## src/rtl/k12a_io_bank_if.sv

```systemverilog
// CPU I/O strobe bus for the K12A I/O bank: load/store strobes, a 4-bit
// register address, and separate write and read data buses.
interface k12a_io_bank_if;
    logic       io_load;
    logic       io_store;
    logic [3:0] io_addr;
    logic [7:0] io_wdata;
    logic [7:0] io_rdata;

    // CPU side: drives strobes, address and write data, receives read data.
    modport master (
        output io_load,
        output io_store,
        output io_addr,
        output io_wdata,
        input  io_rdata
    );

    // I/O bank side: receives strobes, address and write data, returns read data.
    modport slave (
        input  io_load,
        input  io_store,
        input  io_addr,
        input  io_wdata,
        output io_rdata
    );
endinterface

```

## src/rtl/k12a_io_bank.sv

```systemverilog
// K12A memory-mapped I/O bank: byte-wide GPIO out/in ports (inputs double-flop
// synchronised), a mode-0 MSB-first SPI master with programmable half-period
// divider, and a maskable edge-triggered wake latch cleared by write-1.
// Optional build macro K12A_IO_SPI_LOOPBACK_EN adds CTRL bit0 "loopback",
// which routes the internal spi_mosi into the receive shifter.
module k12a_io_bank #(
    parameter int N_GPIO    = 3,
    parameter int WAKE_W    = 8,
    parameter int SPI_DIV_W = 8
) (
    input  logic                  cpu_clock,
    input  logic                  reset,
    k12a_io_bank_if.slave         bus,
    output logic [8*N_GPIO-1:0]   gpio_out,
    input  logic [8*N_GPIO-1:0]   gpio_in,
    output logic                  spi_sck,
    output logic                  spi_mosi,
    input  logic                  spi_miso,
    input  logic [WAKE_W-1:0]     wake_sources,
    output logic                  wake
);

    localparam logic [3:0] ADDR_CTRL      = 4'h8;
    localparam logic [3:0] ADDR_SPI_DATA  = 4'h9;
    localparam logic [3:0] ADDR_STATUS    = 4'hA;
    localparam logic [3:0] ADDR_WAKE_MASK = 4'hB;
    localparam logic [3:0] ADDR_SPI_DIV   = 4'hC;
    localparam logic [SPI_DIV_W-1:0] DIV_ONE = SPI_DIV_W'(1);

    typedef enum logic [1:0] {
        SPI_IDLE  = 2'd0,
        SPI_LEAD  = 2'd1,
        SPI_TRAIL = 2'd2
    } spi_state_t;

    // Architectural and synchroniser state
    logic [8*N_GPIO-1:0]  gpio_out_q, gpio_out_d;
    logic [8*N_GPIO-1:0]  gin_s1_q, gin_s2_q;
    logic [WAKE_W-1:0]    wake_mask_q, wake_mask_d;
    logic [WAKE_W-1:0]    wk_s1_q, wk_s2_q, wk_prev_q;
    logic                 wake_pending_q, wake_pending_d;
    logic [SPI_DIV_W-1:0] spi_div_q, spi_div_d;
    logic                 miso_s1_q, miso_s2_q;

    // SPI engine state
    spi_state_t           state_q;
    logic [SPI_DIV_W-1:0] div_act_q;
    logic [SPI_DIV_W-1:0] cnt_q;
    logic [2:0]           bit_cnt_q;
    logic [7:0]           tx_q;
    logic [7:0]           rx_shift_q;
    logic [7:0]           rx_data_q;
    logic                 sck_q;
    logic                 mosi_q;

    // Decoded strobes and helpers
    logic       busy_s;
    logic       spi_data_wr_s;
    logic       wake_edge_s;
    logic       w1c_s;
    logic       rx_bit_s;
    logic [7:0] ctrl_rd_s;
    logic [7:0] rdata_s;

    assign busy_s        = (state_q != SPI_IDLE);
    assign spi_data_wr_s = bus.io_store && (bus.io_addr == ADDR_SPI_DATA) && !busy_s;
    assign wake_edge_s   = |(wk_s2_q & ~wk_prev_q & wake_mask_q);
    assign w1c_s         = bus.io_store && (bus.io_addr == ADDR_STATUS) && bus.io_wdata[1];

`ifdef K12A_IO_SPI_LOOPBACK_EN
    logic loopback_q;

    // Loopback control bit, written through CTRL bit0.
    always_ff @(posedge cpu_clock or posedge reset) begin
        if (reset) begin
            loopback_q <= 1'b0;
        end else if (bus.io_store && (bus.io_addr == ADDR_CTRL)) begin
            loopback_q <= bus.io_wdata[0];
        end else begin
            loopback_q <= loopback_q;
        end
    end

    assign rx_bit_s  = loopback_q ? mosi_q : miso_s2_q;
    assign ctrl_rd_s = {7'b000_0000, loopback_q};
`else
    assign rx_bit_s  = miso_s2_q;
    assign ctrl_rd_s = 8'h00;
`endif

    // Next-state for the CPU-writable registers and the wake latch.
    always_comb begin
        gpio_out_d = gpio_out_q;
        for (int k = 0; k < N_GPIO; k++) begin
            gpio_out_d[8*k +: 8] = (bus.io_store && (bus.io_addr == 4'(k)))
                                   ? bus.io_wdata : gpio_out_q[8*k +: 8];
        end
        wake_mask_d = (bus.io_store && (bus.io_addr == ADDR_WAKE_MASK))
                      ? bus.io_wdata[WAKE_W-1:0] : wake_mask_q;
        spi_div_d   = (bus.io_store && (bus.io_addr == ADDR_SPI_DIV) && !busy_s)
                      ? bus.io_wdata[SPI_DIV_W-1:0] : spi_div_q;
        // A new edge in the same cycle as a W1C keeps the latch set.
        if (wake_edge_s) begin
            wake_pending_d = 1'b1;
        end else if (w1c_s) begin
            wake_pending_d = 1'b0;
        end else begin
            wake_pending_d = wake_pending_q;
        end
    end

    // Register file, input synchronisers and wake edge detector.
    always_ff @(posedge cpu_clock or posedge reset) begin
        if (reset) begin
            gpio_out_q     <= '0;
            gin_s1_q       <= '0;
            gin_s2_q       <= '0;
            wake_mask_q    <= '0;
            wk_s1_q        <= '0;
            wk_s2_q        <= '0;
            wk_prev_q      <= '0;
            wake_pending_q <= 1'b0;
            spi_div_q      <= '0;
            miso_s1_q      <= 1'b0;
            miso_s2_q      <= 1'b0;
        end else begin
            gpio_out_q     <= gpio_out_d;
            gin_s1_q       <= gpio_in;
            gin_s2_q       <= gin_s1_q;
            wake_mask_q    <= wake_mask_d;
            wk_s1_q        <= wake_sources;
            wk_s2_q        <= wk_s1_q;
            wk_prev_q      <= wk_s2_q;
            wake_pending_q <= wake_pending_d;
            spi_div_q      <= spi_div_d;
            miso_s1_q      <= spi_miso;
            miso_s2_q      <= miso_s1_q;
        end
    end

    // SPI mode-0 engine: LEAD half ends with sck rising and an rx sample,
    // TRAIL half ends with sck falling and the next tx bit on mosi.
    always_ff @(posedge cpu_clock or posedge reset) begin
        if (reset) begin
            state_q    <= SPI_IDLE;
            div_act_q  <= '0;
            cnt_q      <= '0;
            bit_cnt_q  <= 3'd0;
            tx_q       <= 8'h00;
            rx_shift_q <= 8'h00;
            rx_data_q  <= 8'h00;
            sck_q      <= 1'b0;
            mosi_q     <= 1'b0;
        end else begin
            case (state_q)
                SPI_IDLE: begin
                    sck_q <= 1'b0;
                    if (spi_data_wr_s) begin
                        tx_q      <= bus.io_wdata;
                        mosi_q    <= bus.io_wdata[7];
                        div_act_q <= spi_div_q;
                        cnt_q     <= '0;
                        bit_cnt_q <= 3'd0;
                        state_q   <= SPI_LEAD;
                    end else begin
                        state_q   <= SPI_IDLE;
                    end
                end
                SPI_LEAD: begin
                    if (cnt_q == div_act_q) begin
                        sck_q      <= 1'b1;
                        rx_shift_q <= {rx_shift_q[6:0], rx_bit_s};
                        cnt_q      <= '0;
                        state_q    <= SPI_TRAIL;
                    end else begin
                        cnt_q      <= cnt_q + DIV_ONE;
                    end
                end
                SPI_TRAIL: begin
                    if (cnt_q == div_act_q) begin
                        sck_q  <= 1'b0;
                        tx_q   <= {tx_q[6:0], 1'b0};
                        mosi_q <= tx_q[6];
                        cnt_q  <= '0;
                        if (bit_cnt_q == 3'd7) begin
                            rx_data_q <= rx_shift_q;
                            state_q   <= SPI_IDLE;
                        end else begin
                            bit_cnt_q <= bit_cnt_q + 3'd1;
                            state_q   <= SPI_LEAD;
                        end
                    end else begin
                        cnt_q <= cnt_q + DIV_ONE;
                    end
                end
                default: begin
                    sck_q   <= 1'b0;
                    state_q <= SPI_IDLE;
                end
            endcase
        end
    end

    // Combinational read mux; unimplemented ports and addresses read zero.
    always_comb begin
        rdata_s = 8'h00;
        if (bus.io_load) begin
            case (bus.io_addr)
                4'h0, 4'h1, 4'h2, 4'h3: begin
                    for (int k = 0; k < N_GPIO; k++) begin
                        rdata_s = rdata_s | ((bus.io_addr[1:0] == 2'(k))
                                  ? gpio_out_q[8*k +: 8] : 8'h00);
                    end
                end
                4'h4, 4'h5, 4'h6, 4'h7: begin
                    for (int k = 0; k < N_GPIO; k++) begin
                        rdata_s = rdata_s | ((bus.io_addr[1:0] == 2'(k))
                                  ? gin_s2_q[8*k +: 8] : 8'h00);
                    end
                end
                ADDR_CTRL:      rdata_s = ctrl_rd_s;
                ADDR_SPI_DATA:  rdata_s = rx_data_q;
                ADDR_STATUS:    rdata_s = {6'b00_0000, wake_pending_q, busy_s};
                ADDR_WAKE_MASK: rdata_s = 8'(wake_mask_q);
                ADDR_SPI_DIV:   rdata_s = 8'(spi_div_q);
                default:        rdata_s = 8'h00;
            endcase
        end else begin
            rdata_s = 8'h00;
        end
    end

    assign bus.io_rdata = rdata_s;
    assign gpio_out     = gpio_out_q;
    assign spi_sck      = sck_q;
    assign spi_mosi     = mosi_q;
    assign wake         = wake_pending_q;

endmodule

```

## src/flat_wrapper.sv

```systemverilog
// flat-port wrapper written by rule: the top's interface ports become plain ports
module k12a_io_bank_flat 
#(
    parameter int N_GPIO    = 3,
    parameter int WAKE_W    = 8,
    parameter int SPI_DIV_W = 8
)
  (cpu_clock, reset, gpio_out, gpio_in, spi_sck, spi_mosi, spi_miso, wake_sources, wake, bus_io_load, bus_io_store, bus_io_addr, bus_io_wdata, bus_io_rdata);
  k12a_io_bank_if bus_i ();
  input  logic cpu_clock;
  input  logic reset;
  output logic [8*N_GPIO-1:0] gpio_out;
  input  logic [8*N_GPIO-1:0] gpio_in;
  output logic spi_sck;
  output logic spi_mosi;
  input  logic spi_miso;
  input  logic [WAKE_W-1:0] wake_sources;
  output logic wake;
  input wire logic [$bits(bus_i.io_load)-1:0] bus_io_load;
  input wire logic [$bits(bus_i.io_store)-1:0] bus_io_store;
  input wire logic [$bits(bus_i.io_addr)-1:0] bus_io_addr;
  input wire logic [$bits(bus_i.io_wdata)-1:0] bus_io_wdata;
  output wire logic [$bits(bus_i.io_rdata)-1:0] bus_io_rdata;
  assign bus_i.io_load = bus_io_load;
  assign bus_i.io_store = bus_io_store;
  assign bus_i.io_addr = bus_io_addr;
  assign bus_i.io_wdata = bus_io_wdata;
  assign bus_io_rdata = bus_i.io_rdata;
  k12a_io_bank #(.N_GPIO(N_GPIO), .WAKE_W(WAKE_W), .SPI_DIV_W(SPI_DIV_W)) u_core (.cpu_clock(cpu_clock), .reset(reset), .bus(bus_i), .gpio_out(gpio_out), .gpio_in(gpio_in), .spi_sck(spi_sck), .spi_mosi(spi_mosi), .spi_miso(spi_miso), .wake_sources(wake_sources), .wake(wake));
endmodule
```

## config.mk

```make
export PLATFORM = ihp-sg13g2
export DESIGN_NAME = k12a_io_bank_flat
export DESIGN_NICKNAME = d
export VERILOG_FILES = /design/src/rtl/k12a_io_bank_if.sv /design/src/rtl/k12a_io_bank.sv /design/src/flat_wrapper.sv
export SDC_FILE = /design/constraint.sdc
export NUM_CORES = 1
export LEC_CHECK = 0
export ABC_AREA = 1
export BUFFER_PORTS_ARGS = -buffer_cell sg13g2_buf_2
export CORE_MARGIN = 25
export CORE_UTILIZATION = 39
export DETAILED_ROUTE_END_ITERATION = 7
export MAX_ROUTING_LAYER = Metal4
export PLACE_DENSITY = 0.55
export RECOVER_POWER = 100
export SYNTH_ARGS = -nofsm -noshare
export SYNTH_HDL_FRONTEND = slang
export SYNTH_SLANG_ARGS = --single-unit
```

## constraint.sdc

```tcl
create_clock -name cpu_clock -period 3.95 [get_ports cpu_clock]
set_clock_uncertainty 0.15 [all_clocks]
set_input_delay 0.5925 -clock cpu_clock [delete_from_list [all_inputs] [get_ports cpu_clock]]
set_output_delay 0.5925 -clock cpu_clock [all_outputs]
set_load 0.02 [all_outputs]
```

==> results.json <==
{
  "pwr_density_cell_nw_per_um2": 330,
  "cts_root_buf": "buf_8",
  "min_period_ns": 2.64,
  "slowest_stage": "buf_1",
  "worstSetupPathType": "input port to primary output",
  "worst_ep_arrival_time_ns": 1.90,
  "cpMostUsedCell": "buf_1",
  "vias_per_cell": 5.95,
  "cp-startpoint": "bus_io_addr[1]",
  "post-route-period-util_pct": 67.0,
  "drc": 0,
  "n_fill_cell": 1687,
  "dieWidth_um": 224,
  "port_buffers": 83,
  "ioPinCount": 84,
  "vias": 4709,
  "synth_area_per_cell_um2": 18.7,
  "multi_input_area_um2": 3390,
  "reg2reg_depth": 10,
  "cts_tree": "done",
  "slew_viol_final": 0,
  "cp_cell_sequence": "buf_1, inv_1, nor2_1, buf_1, buf_1, nand2_1, nand3_1, nand2_1, nor2b_1, nor2_1, buf_1",
  "overflow": 0,
  "outcome": "complete, but fails checks",
  "diodes": 0,
  "ctsResizeCount": 0,
  "wl_um": 22500,
  "cp-endpoint": "bus_io_rdata[0]",
  "slowest_delay_ns": 0.24,
  "n_tap_cell": 0,
  "fin_setup_tns_ns": 0,
  "cts.htree.levels": 5,
  "path_depth": 11,
  "synth_cells": 628,
  "rows": 45,
  "wire_per_inst_um": 28.4,
  "numCtsBuffers": 49,
  "rsz0062_at_grt": "false",
  "grt_max_degree": 17,
  "slew_headroom_pct": 79.4,
  "final-hold-violation-count": 0,
  "drt_iter0_markers": 267,
  "hold_buffers": 0,
  "die_h_um": 224,
  "netlist_area_um2": 11700,
  "core_um2": 29400,
  "worstPathMaxFanout": 8,
  "grt_pass1_wl_um": 34500,
  "worstSetupEndpointType": "primary output",
  "gr-usage-all-layers_pct": 8.27,
  "setup_viol": 0,
  "grt_pass1_vias": 4882,
  "r2r_start": "u_core.state_q[1]$_DFFE_PP0P_",
  "fmax_mhz": 378,
  "r2r_slack_ns": 2.18,
  "clkSinkCount": 160,
  "ys_types": 25,
  "drv_cap": 0,
  "critPathTopFamily": "buffers and inverters",
  "drive_gt1_share_pct": 12.1,
  "ant_nets": 0,
  "yosys_warnings": 1,
  "firstDrtPassIters": 5,
  "hp-class": "flip-flop to flip-flop",
  "gp_congestion": 0.645,
  "p_leak_nw": 1050,
  "clock_tree.buffer_depth": 3,
  "ys_ff_latch": 160,
  "violations": "fanout limit",
  "fin_total_pwr_w": 0.00462,
  "syn_to_final_growth_pct": 19.4,
  "hpwl_um": 17500,
  "start_util_pct": 40.0,
  "drv_fanout": 1,
  "required_ns": 3.21,
  "clk_pin_slew_ns": 0.03,
  "seq_area_um2": 7840,
  "postCtsSetupBuffers": 0,
  "r2r_end": "u_core.tx_q[5]$_DFFE_PP0P_",
  "dieArea_um2": 50000,
  "path_buf_inv": 5,
  "antenna_found_initial": 0,
  "final_net_count": 843,
  "yosysSeqAreaShare_pct": 66.7,
  "peakVddDrop_v": 0.00970,
  "tightest_slew_ns": 0.516,
  "syn_nets": 677,
  "start_kind": "input port",
  "clkLatencyLatePin_ns": 0.37
}
[worst min-delay path by stage]
stage | cells after the start | to | slack (ns) | startpoint
floorplan | 0 | u_core.gin_s2_q[0]$_DFF_PP0_ | 0.03 | u_core.gin_s1_q[0]$_DFF_PP0_
global placement | 0 | u_core.gin_s2_q[19]$_DFF_PP0_ | 0.03 | u_core.gin_s1_q[19]$_DFF_PP0_
global route | 0 | u_core.wk_s2_q[2]$_DFF_PP0_ | 0.04 | u_core.wk_s1_q[2]$_DFF_PP0_
CTS | 0 | u_core.wk_s2_q[2]$_DFF_PP0_ | 0.04 | u_core.wk_s1_q[2]$_DFF_PP0_
detailed placement | 0 | u_core.wk_s2_q[0]$_DFF_PP0_ | 0.03 | u_core.wk_s1_q[0]$_DFF_PP0_
finish | 0 | u_core.gin_s2_q[22]$_DFF_PP0_ | 0.04 | u_core.gin_s1_q[22]$_DFF_PP0_
[stage by stage]
stage | hold slack, ns | setup slack [ns] | area (um^2) | utilization (%) | cells
floorplan | 0.0336 | 0.277 | 11700 | - | 628
global placement | 0.0338 | 1.45 | 12600 | 43.0 | 743
detailed placement | 0.0342 | 1.37 | 12600 | 43.0 | 743
CTS | 0.0411 | 1.37 | 14200 | 48.1 | 792
global route | 0.0415 | 1.13 | 14000 | 47.7 | 792
finish | 0.0392 | 1.31 | 14000 | 47.7 | 792
[routing by layer]
| layer | wire length, um | share of wire (%) | global-route usage [%] | up-vias |
|---|---|---|---|---|
| Metal4 | 449 | 2.0 | 0 | 0 |
| Metal3 | 10000 | 44 | 9.57 | 89 |
| Metal1 | - | - | - | 2500 |
| Metal2 | 12100 | 54 | 14.9 | 2120 |
| Metal5 | 0 | 0 | - | - |
[cell usage after synthesis, drive strengths merged]
cell    number  area [um^2]
nand2      182         1360
dfrbpq     160         7840
o21ai       69          626
nor2        52          396
inv         41          225
nand3       40          363
buf         21          240
a21oi       19          172
xnor2       10          145
a22oi        6         65.1
nor2b        6         54.4
nor3         6         61.7
nand2b       5         45.4
nand3b       4         50.8
mux2         3         54.4
xor2         2         29.0
nand4        1         10.9
nor4         1         10.9
[layout by cell type, fill, tap and decap left out, types with 2 or more instances in the layout]
cell type	Yosys	final
nand2_1	171	181
dfrbpq_1	160	160
buf_1	7	92
o21ai_1	69	69
nor2_1	47	50
buf_2	6	44
inv_1	40	41
nand3_1	40	40
buf_8	2	33
a21oi_1	19	19
buf_16	0	16
xnor2_1	10	10
nor3_1	5	6
nor2b_1	6	6
a22oi_1	6	6
nand2b_1	5	5
nand3b_1	4	4
mux2_1	3	3
nor2_2	5	2
xor2_1	2	2
[flip-flops by register name (all words and copies together) (netlist names), 2 cells and up]
register and flops:
u_core.rx_shift_q 8, u_core.state_q 2, u_core.wake_mask_q 8, u_core.rx_data_q 8, u_core.bit_cnt_q 3, u_core.spi_div_q 8
u_core.gin_s1_q 24, u_core.cnt_q 8, u_core.wk_s1_q 8, u_core.gin_s2_q 24, u_core.wk_s2_q 8, u_core.div_act_q 8
u_core.gpio_out 24, u_core.tx_q 7, u_core.wk_prev_q 8
[power by group]
| group | total (W) | switching [W] | internal [W] |
|---|---|---|---|
| registers | 0.00256 | 0.0000984 | 0.00246 |
| logic | 0.000344 | 0.000214 | 0.000130 |
| clock network | 0.00172 | 0.000519 | 0.00120 |
| total | 0.00462 | 0.000831 | 0.00379 |
[area by class of cell]
type / count / share of cell area, %
flip-flops and latches: 160 / 55.9
multi-input cells: 406 / 24.2
clock buffers: 49 / 10.7
repair buffers: 136 / 7.61
inverters: 41 / 1.59
[kinds of logic after synthesis]
group	share of synthesized area (%)
simple gates	20.0
mux	0.463
buf+inv	3.95
flops	66.7
xor+xnor	1.48
compound gates	7.35
Power figures use the tool's default switching activity.
